## src/rtl/lab_quantize_stage.sv

```systemverilog
`default_nettype none
// +----------------------------------------------------------------------------+
// | lab_quantize_stage                                                         |
// | Rounds Q8.23 L/a*/b* to integers, clamps to CIELAB range, emits 8-bit      |
// | channels (3-cycle pipeline) and reports per-frame clipped-pixel counts.    |
// | Revision: 1.0                                                              |
// +----------------------------------------------------------------------------+
module lab_quantize_stage #(
    parameter int FRAME_PIXELS = 1552256,
    parameter int CNT_W        = 21
) (
    input  logic             clk,
    input  logic             rst_n,
    input  logic             in_valid,
    input  logic             in_sof,
    input  logic [31:0]      L_data,
    input  logic [31:0]      A_data,
    input  logic [31:0]      B_data,
    output logic             out_valid,
    output logic             out_sof,
    output logic [7:0]       L_q,
    output logic [7:0]       A_q,
    output logic [7:0]       B_q,
    output logic             out_clip,
    output logic             frame_done,
    output logic [CNT_W-1:0] clip_count,
    output logic             frame_err
);

    localparam logic [CNT_W-1:0] LAST_IDX  = CNT_W'(FRAME_PIXELS - 1);
    localparam logic signed [9:0] L_MAX    = 10'sd100;
    localparam logic signed [9:0] AB_MIN   = -10'sd128;
    localparam logic signed [9:0] AB_MAX   = 10'sd127;
    localparam logic [32:0]       HALF_LSB = 33'd4194304;

    // Half-up rounding: the 33-bit sum keeps 0x7FFFFFFF + 0.5 from wrapping.
    function automatic logic signed [9:0] round_q823(input logic [31:0] x);
        logic [32:0] sum;
        sum = {x[31], x} + HALF_LSB;
        return sum[32:23];
    endfunction

    // Returns {clip, value}.
    function automatic logic [8:0] clamp_l(input logic signed [9:0] v);
        if (v < 10'sd0)
            return {1'b1, 8'd0};
        else if (v > L_MAX)
            return {1'b1, 8'd100};
        else
            return {1'b0, v[7:0]};
    endfunction

    function automatic logic [8:0] clamp_ab(input logic signed [9:0] v);
        if (v < AB_MIN)
            return {1'b1, 8'h80};
        else if (v > AB_MAX)
            return {1'b1, 8'h7F};
        else
            return {1'b0, v[7:0]};
    endfunction

    logic              s1_valid_q, s1_valid_d, s1_sof_q, s1_sof_d;
    logic signed [9:0] s1_l_q, s1_l_d, s1_a_q, s1_a_d, s1_b_q, s1_b_d;
    logic              s2_valid_q, s2_valid_d, s2_sof_q, s2_sof_d, s2_clip_q, s2_clip_d;
    logic [7:0]        s2_l_q, s2_l_d, s2_a_q, s2_a_d, s2_b_q, s2_b_d;
    logic              s3_valid_q, s3_valid_d, s3_sof_q, s3_sof_d, s3_clip_q, s3_clip_d;
    logic [7:0]        s3_l_q, s3_l_d, s3_a_q, s3_a_d, s3_b_q, s3_b_d;
    logic [CNT_W-1:0]  pix_cnt_q, pix_cnt_d, clip_run_q, clip_run_d;
    logic [CNT_W-1:0]  clip_count_q, clip_count_d;
    logic              frame_done_q, frame_done_d, frame_err_q, frame_err_d;
    logic [8:0]        l_clamped, a_clamped, b_clamped;
    logic [CNT_W-1:0]  clip_inc;

    always_comb begin
        // Stage 1: rounding; channel data only moves with a valid pixel
        s1_valid_d = in_valid;
        s1_sof_d   = in_valid & in_sof;
        s1_l_d     = in_valid ? round_q823(L_data) : s1_l_q;
        s1_a_d     = in_valid ? round_q823(A_data) : s1_a_q;
        s1_b_d     = in_valid ? round_q823(B_data) : s1_b_q;

        // Stage 2: clamp
        l_clamped  = clamp_l(s1_l_q);
        a_clamped  = clamp_ab(s1_a_q);
        b_clamped  = clamp_ab(s1_b_q);
        s2_valid_d = s1_valid_q;
        s2_sof_d   = s1_sof_q;
        s2_l_d     = s1_valid_q ? l_clamped[7:0] : s2_l_q;
        s2_a_d     = s1_valid_q ? a_clamped[7:0] : s2_a_q;
        s2_b_d     = s1_valid_q ? b_clamped[7:0] : s2_b_q;
        s2_clip_d  = s1_valid_q ? (l_clamped[8] | a_clamped[8] | b_clamped[8]) : s2_clip_q;

        // Stage 3: output register
        s3_valid_d = s2_valid_q;
        s3_sof_d   = s2_sof_q;
        s3_l_d     = s2_valid_q ? s2_l_q    : s3_l_q;
        s3_a_d     = s2_valid_q ? s2_a_q    : s3_a_q;
        s3_b_d     = s2_valid_q ? s2_b_q    : s3_b_q;
        s3_clip_d  = s2_valid_q ? s2_clip_q : s3_clip_q;
    end

    // Frame accounting; pix_cnt_q == 0 means no frame is open
    always_comb begin
        pix_cnt_d    = pix_cnt_q;
        clip_run_d   = clip_run_q;
        clip_count_d = clip_count_q;
        frame_done_d = 1'b0;
        frame_err_d  = 1'b0;
        clip_inc     = {{(CNT_W-1){1'b0}}, s3_clip_q};
        if (s3_valid_q) begin
            if (s3_sof_q) begin
                frame_err_d = (pix_cnt_q != '0);
                pix_cnt_d   = {{(CNT_W-1){1'b0}}, 1'b1};
                clip_run_d  = clip_inc;
            end else if (pix_cnt_q != '0) begin
                if (pix_cnt_q == LAST_IDX) begin
                    frame_done_d = 1'b1;
                    clip_count_d = clip_run_q + clip_inc;
                    pix_cnt_d    = '0;
                    clip_run_d   = '0;
                end else begin
                    pix_cnt_d  = pix_cnt_q + 1'b1;
                    clip_run_d = clip_run_q + clip_inc;
                end
            end
        end
    end

    always_ff @(posedge clk) begin
        if (!rst_n) begin
            s1_valid_q   <= 1'b0;
            s1_sof_q     <= 1'b0;
            s1_l_q       <= '0;
            s1_a_q       <= '0;
            s1_b_q       <= '0;
            s2_valid_q   <= 1'b0;
            s2_sof_q     <= 1'b0;
            s2_clip_q    <= 1'b0;
            s2_l_q       <= '0;
            s2_a_q       <= '0;
            s2_b_q       <= '0;
            s3_valid_q   <= 1'b0;
            s3_sof_q     <= 1'b0;
            s3_clip_q    <= 1'b0;
            s3_l_q       <= '0;
            s3_a_q       <= '0;
            s3_b_q       <= '0;
            pix_cnt_q    <= '0;
            clip_run_q   <= '0;
            clip_count_q <= '0;
            frame_done_q <= 1'b0;
            frame_err_q  <= 1'b0;
        end else begin
            s1_valid_q   <= s1_valid_d;
            s1_sof_q     <= s1_sof_d;
            s1_l_q       <= s1_l_d;
            s1_a_q       <= s1_a_d;
            s1_b_q       <= s1_b_d;
            s2_valid_q   <= s2_valid_d;
            s2_sof_q     <= s2_sof_d;
            s2_clip_q    <= s2_clip_d;
            s2_l_q       <= s2_l_d;
            s2_a_q       <= s2_a_d;
            s2_b_q       <= s2_b_d;
            s3_valid_q   <= s3_valid_d;
            s3_sof_q     <= s3_sof_d;
            s3_clip_q    <= s3_clip_d;
            s3_l_q       <= s3_l_d;
            s3_a_q       <= s3_a_d;
            s3_b_q       <= s3_b_d;
            pix_cnt_q    <= pix_cnt_d;
            clip_run_q   <= clip_run_d;
            clip_count_q <= clip_count_d;
            frame_done_q <= frame_done_d;
            frame_err_q  <= frame_err_d;
        end
    end

    assign out_valid  = s3_valid_q;
    assign out_sof    = s3_sof_q;
    assign L_q        = s3_l_q;
    assign A_q        = s3_a_q;
    assign B_q        = s3_b_q;
    assign out_clip   = s3_clip_q;
    assign frame_done = frame_done_q;
    assign clip_count = clip_count_q;
    assign frame_err  = frame_err_q;

endmodule
`default_nettype wire

```

## config.mk

```make
export PLATFORM = asap7
export DESIGN_NAME = lab_quantize_stage
export DESIGN_NICKNAME = d
export VERILOG_FILES = /design/src/rtl/lab_quantize_stage.sv
export SDC_FILE = /design/constraint.sdc
export NUM_CORES = 1
export LEC_CHECK = 0
export BUFFER_PORTS_ARGS = -buffer_cell BUFx2_ASAP7_75t_R
export CORE_MARGIN = 1
export CORE_UTILIZATION = 60
export CORNER = TC
export DETAILED_ROUTE_END_ITERATION = 10
export PLACE_DENSITY_LB_ADDON = 0.08
export REMOVE_ABC_BUFFERS = 1
export SYNTH_ARGS = -nofsm -noshare
export SYNTH_HDL_FRONTEND = slang
export SYNTH_SLANG_ARGS = --single-unit
```

## constraint.sdc

```tcl
# times in ps, capacitances in fF
create_clock -name clk -period 810 [get_ports clk]
set_clock_uncertainty 20 [all_clocks]
set_input_delay 81 -clock clk [delete_from_list [all_inputs] [get_ports clk]]
set_output_delay 81 -clock clk [all_outputs]
set_load 2 [all_outputs]
```

[Word level (Yosys, flattened, before mapping)]
Index checks and enable logic that the tools add are counted.
Cells by class
  add/sub/neg operators: 5
  magnitude comparators: 6
  eq/ne operators: 1
  multiplexer cells: 13
  bitwise operators: 7
  reduce and logical (&&, ||, !) cells: 6
Operators with widths (number)
  21-bit two-way mux: 6
  32-bit by 24-bit adder with 33-bit output (second input constant): 3
  9-bit two-way mux: 6
  10-bit by 8-bit > comparator with 1-bit output (second input constant): 3
  21-bit by 1-bit adder with 21-bit output: 1
  21-bit by 1-bit adder with 21-bit output (second input constant): 1
  21-bit equality test (second input constant): 1
  21-bit nonzero test: 1
  10-bit by 8-bit < comparator with 1-bit output (second input constant): 2
  10-bit by 1-bit < comparator with 1-bit output (second input constant): 1
  1-bit NOT: 4
  4-bit AND reduction: 1
  4-bit OR reduction: 1
  3-bit AND reduction: 1
  1-bit OR: 2
  2-bit AND reduction: 1
  2-bit nonzero test: 1
  1-bit AND: 1
  1-bit two-way mux: 1
Storage, ports and cells
  bits in registers: 151
  output and inout bits: 50
  word-level logic and storage cells: 60

[Longest topological paths before layout]
Gate-level depths: netlist of run 1.
  depth after elaboration: 5
  mapped depth: 8
  depth with buffers taken out: 6

[Worst setup path before layout of run 1]
Ideal clock, no wire load.
  kind: register to register
  start: reg pix_cnt_q[15]
  end: reg clip_count_q[11], in the netlist clip_count[11]
  data arrival time: 338.9 ps
  data required time: 769.9 ps
  path slack: 431.0 ps
  cell stages (with the launch flop): 8
  buffers on the path: 1
  cell sequence: DFFHQNx1 > OR4x1 > OR5x1 > OR5x1 > OR3x2 > BUFx4f > NAND2x1 > OA211x2
On the way
  longest elaborated chain between the ends: 2
  elaborated cells on any way between the ends: 3
  classes of those cells: 1 x eq/ne; 2 x reduce/logical
RTL lines
  start: declaration: line 68  | logic [CNT_W-1:0] pix_cnt_q, pix_cnt_d, clip_run_q, clip_run_d;
  start signal: assignment: line 171  | pix_cnt_q <= pix_cnt_d;
  21-bit equality test / 21-bit nonzero test (equally long branches): line 116, 115
  4-bit AND reduction (no source line) *
  end signal: assignment: line 173  | clip_count_q <= clip_count_d;
  end: declaration: line 69  | logic [CNT_W-1:0] clip_count_q, clip_count_d;
Every way passes the cells marked *; elsewhere a longest branch is shown, timed or not.
A chain may end at the register's enable or synchronous reset.

[Final worst setup path of run 1]
  start: reg pix_cnt_q[15]
  end: reg clip_count_q[10], in the netlist clip_count[10]
Same word-level chain as after synthesis.

==> impl_results.md, run 1 <==
- Status: finished, final reports clean
- Fmax: approximately 2200 MHz
- Hold Violations, Final: 0
- RSZ-0062 raised after global routing: no
- Cells on Worst Hold Path: 3
- Clk Latency, worst-skew pair: 83 ps
- Placement Rows: 48
- Total Neg Setup Slack: 0 ps
- CTS tree: done
- Final setup viols: 0
- Min-Delay Path Class: input port to flop
- Cells after Synth: 777
- Peak fanout along the critical path: 39
- Setup crit start kind: flop
- Cell Area, Placed: approximately 110 um2
- Number of global-route vias before repair: 6,454
- R2R Path End: clip_count[10]
- Overall Global Routing Usage: a little under a tenth
- Dpl cells: between 900 and 1,000
- Synth warn: 1
- Crit path required time: approximately 860 ps
- Max IR drop VDD: about 0.0017 V
- Drt wl/cell: 1.75 um
- Largest net degree at the start of global routing: 62
- Critical Path Most Common Cell: OR5x1
- Final WL: 1650 um
- Most common cell after layout, fill and taps aside: DFFHQNx1
- NumNets Final: between 900 and 1,000
- Distinct cells, synth: 32
- Most frequent cells in the layout: DFFHQNx1, NAND2x1, BUFx2
- Drt first-iter violations: ~190
- Slowest Stage Delay on Critical Path: ~95 ps
- Period utilisation layout: between 50% and 60%
- Post-layout instance area: ~120 um2
- PD cells: 4550 mW/mm2
- Max cap viols: 0
- Yosys reg bits: 149
- Gr ovfl total: 0
- Chip Height: 15.1 um
- Core area: approximately 170 um2
- Avg Cell Area, Syn: about 0.13 um2
- Worst setup EP type: flop
- Slew @ Worst Pin: 191 ps
- Routed Antenna Nets: 0
- CTS clock-pin slew for the worst setup and hold paths: 16 ps
- Die area: about 230 um2
- CTS root buf: BUFx4
- Fillers: 874
- Reg2Reg Depth: 6
- Hold Path End: s1_l_q[6]
- Tmin final: ~450 ps
- First-pass GRT wire length: 2810 um
- Power Total: between 0.5 and 0.6 mW
- Antenna diode count: 0
- Critical Path Start: pix_cnt_q[15]
- Area grow syn2layout: 11.6%
- Cts repair resizes: 0
- CP Class: flop to flop
- Sequential-to-total area share from yosys stat: a little over two fifths
- DRC viols: 0
- Final slew viol count: 0
- Die W: approximately 15 um
- Post-Syn Area: between 100 and 150 um2
- CP max-delay cell: OR3x2
- Reg2reg start: pix_cnt_q[15]
- Pleak: 109 nW
- Postcts setup bufs: 0
- Share of cells above drive strength 1: between 30% and 40%
- Hold Startpoint: L_data[29]
- DP HPWL: about 1200 um
- First-pass DRT Iterations: 4
- # IOs: 150
- Starting Density: between 60% and 70%
- Clock Tree Buf Depth: 2
- Routability Congestion: approximately 0.56
- Port Buffers: 82
- Vias per cell: between 7 and 8
- R2R Setup Slk: about 360 ps
- Relative slew margins: approximately 40%
- Num CTS Buffers: 17
- Post-Route Utilization: around two thirds
- CTS H-Tree Depth: 4
- CP cell instances: OR4x1 > OR5x1 > OR5x1 > OR3x2 > OR3x1 > AOI21x1
- Clock Sinks: ~150
- Critical Path AT: about 500 ps
- Non-filler instance count after layout: 946
- Routed vias: around 6,700
-- through the flow --
stage          hold slack [ps]  setup slack, ps
4_1_cts                   8.35              366
3_5_place_dp              29.2              366
2_1_floorplan             28.9              399
3_3_place_gp              29.1              367
5_1_grt                   5.93              347
6_report                  11.2              356
-- flip-flops by register name, summed over array words and instances (netlist names), 7 cells and up --
| register | cells |
|---|---|
| s1_b_q | 10 |
| L_q | 7 |
| pix_cnt_q | 21 |
| s1_l_q | 10 |
| clip_run_q | 21 |
| s2_l_q | 7 |
| s1_a_q | 10 |
| s2_b_q | 8 |
| A_q | 8 |
| B_q | 8 |
| s2_a_q | 8 |
| clip_count | 21 |
-- timing repair --
action	4_1_cts	5_1_grt
hold endpoints to repair	1	0
setup endpoints to repair	0	0
hold buffers	1	0
-- critical path: cells and delay by family, from the launching register on --
family             cells  cell delay, ps
DFF                    1              72
AOI/OAI and AO/OA      1              13
and+or+nand+nor        5             314
-- Yosys cell counts (all sizes together) --
master / number / area (um2)
NAND2: 86 / 7.52
OA21: 32 / 3.27
AND4: 10 / 1.02
INV: 74 / 3.24
OAI21: 22 / 2.57
AO32: 12 / 1.40
XOR2: 18 / 2.89
OR3: 20 / 1.76
BUF: 45 / 3.79
OA211: 60 / 7.00
OR2: 16 / 1.40
OR4: 16 / 1.63
OAI22: 6 / 0.875
NAND3: 1 / 0.160
AND3: 42 / 3.67
DFFHQN: 149 / 43.4
AND2: 38 / 3.32
NOR3: 1 / 0.160
XNOR2: 22 / 3.53
OR5: 9 / 1.05
AND5: 3 / 0.350
NOR2: 38 / 3.38
TIELO: 1 / 0.0437
AOI21: 18 / 2.10
AO221: 2 / 0.292
AO21: 36 / 3.15
-- power by group --
group	internal, mW	total, mW	switching [mW]
clock	0.166	0.253	0.0867
combinational	0.0183	0.0373	0.0190
sequential	0.227	0.233	0.00553
-- cell type report --
type	count	area [um2]	share of cell area (%)
clock inverters	5	0.394	0.342
clock buffers	27	6.25	5.44
repair buffers	86	6.31	5.49
well taps	96	2.80	2.43
tie cells	1	0.0437	0.0380
flip-flops and latches	149	43.4	37.8
multi-input cells	508	52.5	45.7
inverters	74	3.25	2.83
-- per-layer routing --
metal | up-vias | global-route usage (%) | wire [um] | share of wire, %
M7 | - | 0 | 0 | 0
M6 | 0 | 0 | 0 | 0
M5 | 0 | 2.61 | 43 | 2.6
M4 | 51 | 3.05 | 112 | 6.8
M3 | 268 | 18.9 | 842 | 51
M2 | 3620 | 19.8 | 653 | 40
M1 | 2775 | - | - | -
-- logic make-up (layout without fill, tap and decap cells) --
group / after synthesis / in the layout / synth area share [%]
buf+inv: 119 / 192 / 6.82
xor+xnor: 40 / 40 / 6.23
compound gates: 188 / 188 / 20.0
other cells: 1 / 1 / 0.0425
flops: 149 / 149 / 42.2
simple gates: 280 / 280 / 24.7
-- worst max path at each step --
stage | endpoint | cells past startpoint
6_report | clip_count[10] | 6
5_1_grt | clip_count[10] | 6
4_1_cts | clip_count[10] | 6
3_5_place_dp | clip_count[10] | 6
3_3_place_gp | clip_count[10] | 6
2_1_floorplan | clip_count[10] | 6
Note: power is estimated with default switching activity, not from simulation.
==> inputs of run 2 (changes only) <==
ABC_AREA = 1   (was not set)
CORE_UTILIZATION = 57   (was 60)
clock period = 460 ps   (was 810 ps; I/O delays follow)
==> run 2 against run 1 <==
Net effect: clock-buffer cell count is 6 lower; final cell count is 24% higher; non-clock buffer count is 86 higher; sequential cell count stayed put; die area is 16% higher; sequential power is 76% higher; worst setup slack worse by 250 ps; via count is 14% higher; fmax is 29% higher; wire length is 18% higher; utilization is 0.58 points lower; power is 73% higher.
==> impl_results.md, run 2 <==
- Reg2Reg Depth: 9 (was 6)
- Critical path's top delay family: simple AND/OR/NAND/NOR gates (unchanged)
- Count leader, synth: DFFHQNx1 (unchanged)
- R2R Path End: clip_run_q[20] (was clip_count[10])
- Reg2reg start: pix_cnt_q[12] (was pix_cnt_q[15])
- First-pass DRT Iterations: 3 (was 4)
- Fillers: 1,083 (was 874)
- Top cells by count, synth: DFFHQNx1, NAND2x1, INVx1 (unchanged)
- Most frequent cells in the layout: BUFx2, DFFHQNx1, NAND2x1 (was DFFHQNx1, NAND2x1, BUFx2)
- Number of global-route vias before repair: 7,312 (was 6,454)
- Async S/R FF share, synth: 0% (unchanged)
- Vias per cell: 6.49 (was 7.10)
- Synth warn: 1 (unchanged)
- Dpl cells: 1,065 (was 913)
- Routability Congestion: 0.584 (was 0.557)
- Clk Latency, worst-skew pair: 86 ps (was 83 ps)
- CP max-delay cell: DFFHQNx1 (was OR3x2)
- Cts repair resizes: 0 (unchanged)
- Slew @ Worst Pin: 220 ps (was 191 ps)
- Sequential-to-total area share from yosys stat: 37.6% (was 42.2%)
- R2R Setup Slk: 109 ps (was 356 ps)
- # IOs: 150 (unchanged)
- Min-Delay Path Class: input port to flop (unchanged)
- Setup crit start kind: flop (unchanged)
- PD cells: 6730 mW/mm2 (was 4550 mW/mm2)
- CP Class: flop to flop (unchanged)
- CTS tree: done (unchanged)
- Critical Path AT: 396 ps (was 501 ps)
- Critical path destination: clip_run_q[20] (was clip_count[10])
- Power Total: 0.904 mW (was 0.523 mW)
- CTS clock-pin slew for the worst setup and hold paths: 18 ps (was 16 ps)
- Final slew viol count: 0 (unchanged)
- NumNets Final: 1,160 (was 937)
- CP cell instances: NAND2x2 > NOR2x1 > NAND2x1 > NOR2x1 > AOI21x1 > NOR2x2 > NOR2x2 > OAI21x1 > AOI21x1 (was OR4x1 > OR5x1 > OR5x1 > OR3x2 > OR3x1 > AOI21x1)
- Avg Cell Area, Syn: 0.126 um2 (was 0.133 um2)
- Die area: 264 um2 (was 228 um2)
- Core area: 199 um2 (was 169 um2)
- Slowest Stage Delay on Critical Path: 78 ps (was 95 ps)
- Most used flip-flop cell after synthesis: DFFHQNx1 (unchanged)
- Period utilisation layout: 76.3% (was 56.0%)
- Cells after Synth: 914 (was 777)
- Routed Antenna Nets: 0 (unchanged)
- Tmin final: 351 ps (was 454 ps)
- DP HPWL: 1310 um (was 1190 um)
- Antenna diode count: 0 (unchanged)
- Final setup viols: 0 (unchanged)
- Synth area leaders: DFFHQNx1, NAND2x1, AOI21x1 (was DFFHQNx1, NAND2x1, OA211x2)
- Largest net degree at the start of global routing: 64 (was 62)
- CTS root buf: BUFx4 (unchanged)
- Pleak: 118 nW (was 109 nW)
- Placement Rows: 52 (was 48)
- Chip Height: 16.2 um (was 15.1 um)
- Max IR drop VDD: 0.00260 V (was 0.00175 V)
- Crit path required time: 505 ps (was 857 ps)
- Critical Path Start: pix_cnt_q[12] (was pix_cnt_q[15])
- Drt first-iter violations: 157 (was 189)
- Relative slew margins: 31.2% (was 40.2%)
- Port Buffers: 82 (unchanged)
- Synth top area share: 37.6% (was 42.2%)
- WP buf/inv: 0 (unchanged)
- Dpl ws: 118 ps (was 366 ps)
- DRC viols: 0 (unchanged)
- Overall Global Routing Usage: 9.41% (was 9.12%)
- Max cap viols: 0 (unchanged)
- CTS H-Tree Depth: 4 (unchanged)
- Most common cell after layout, fill and taps aside: BUFx2 (was DFFHQNx1)
- Final WL: 1950 um (was 1650 um)
- Yosys reg bits: 149 (unchanged)
- Routed vias: 7,633 (was 6,714)
- Num CTS Buffers: 17 (unchanged)
- Final WS setup: 109 ps (was 356 ps)
- Die W: 16.2 um (was 15.1 um)
- Drt wl/cell: 1.66 um (was 1.75 um)
- First-pass GRT wire length: 3300 um (was 2810 um)
- Total Neg Setup Slack: 0 ps (unchanged)
- Area of the multi-input gates: 62.0 um2 (was 52.5 um2)
- Post-Syn Area: 116 um2 (was 103 um2)
- Distinct cells, synth: 32 (unchanged)
- Gr ovfl total: 0 (unchanged)
- Area grow syn2layout: 16.1% (was 11.6%)
- RSZ-0062 raised after global routing: no (unchanged)
- Non-filler instance count after layout: 1,177 (was 946)
- Levels on crit path: 9 (was 6)
- Peak fanout along the critical path: 22 (was 39)
- Clock Tree Buf Depth: 2 (unchanged)
- Fmax: 2850 MHz (was 2200 MHz)
- Share of cells above drive strength 1: 30.9% (was 36.1%)
- Worst setup EP type: flop (unchanged)
- Register area: 43.5 um2 (was 43.4 um2)
- Starting Density: 58.0% (was 60.8%)
- Clock Sinks: 149 (unchanged)
- Status: finished, final reports clean (unchanged)
- Hold Violations, Final: 0 (unchanged)
- Post-Route Utilization: 67.3% (was 67.9%)
- Yosys top cell by area: DFFHQNx1 (unchanged)
-- run 2: cell count changes after synthesis, sizes merged, moves of 22 or more --
cell and delta:
INV +59, OA21 -22, NOR2 +64, NAND2 +49, OA211 -34, AOI21 +70
-- run 2: what timing repair did --
item	4_1_cts	5_1_grt
hold buffers	80	0
setup buffers	0	0
endpoints found under the hold margin	31	0
-- run 2: worst min-delay path by stage --
stage	startpoint	endpoint	slack [ps]	cells past startpoint
6_report	in_valid	s1_a_q[2]	3	3
2_1_floorplan	in_valid	s1_l_q[7]	23	1
5_1_grt	in_valid	s1_a_q[2]	2	3
3_3_place_gp	s1_sof_q	s2_sof_q	29	1
3_5_place_dp	s1_sof_q	s2_sof_q	29	1
4_1_cts	A_data[29]	s1_a_q[7]	1	5
-- run 2: worst reg2reg max path: stages, from the launching register on --
cell and delay [ps]:
DFFHQNx1 78, NAND2x2 28, NOR2x1 15, NAND2x1 19, NOR2x1 17, AOI21x1 22, NOR2x2 21, NOR2x2 62
OAI21x1 33, AOI21x1 16
-- run 2: metal layers --
layer,vias to the layer above,GRT usage (%),routed length [um]
M7,-,0,0
M6,0,0,0
M5,0,2.48,50
M4,59,3.08,138
M3,274,18.8,958
M2,4077,21.5,800
M1,3223,-,-
-- run 2: where the power goes --
group          total [mW]  internal [mW]  switching, mW
registers           0.409          0.399        0.00976
logic              0.0866         0.0417         0.0448
clock network       0.408          0.236          0.173
-- run 2: cell families after synthesis --
kind of cell | share of synthesized area (%)
flip-flops | 37.6
other | 0.0378
XOR/XNOR | 4.72
AO/OA/AOI/OAI | 20.6
buffers and inverters | 8.74
AND/OR/NAND/NOR | 28.3
-- run 2: final cells by class --
class	count	area share [%]
clock inverter	11	1.49
tie	1	0.0326
tap	104	2.26
inverter	133	4.53
clock buffer	21	3.57
multi-input combinational	586	46.2
sequential	149	32.4
timing repair buffer	172	9.54
-- run 2: stage by stage --
stage / cell area [um2] / hold WS [ps]
finish: 134 / 3.35
global route: 134 / 1.65
CTS: 134 / 1.13
detailed placement: 122 / 29.1
global placement: 122 / 28.8
floorplan: 112 / 22.5
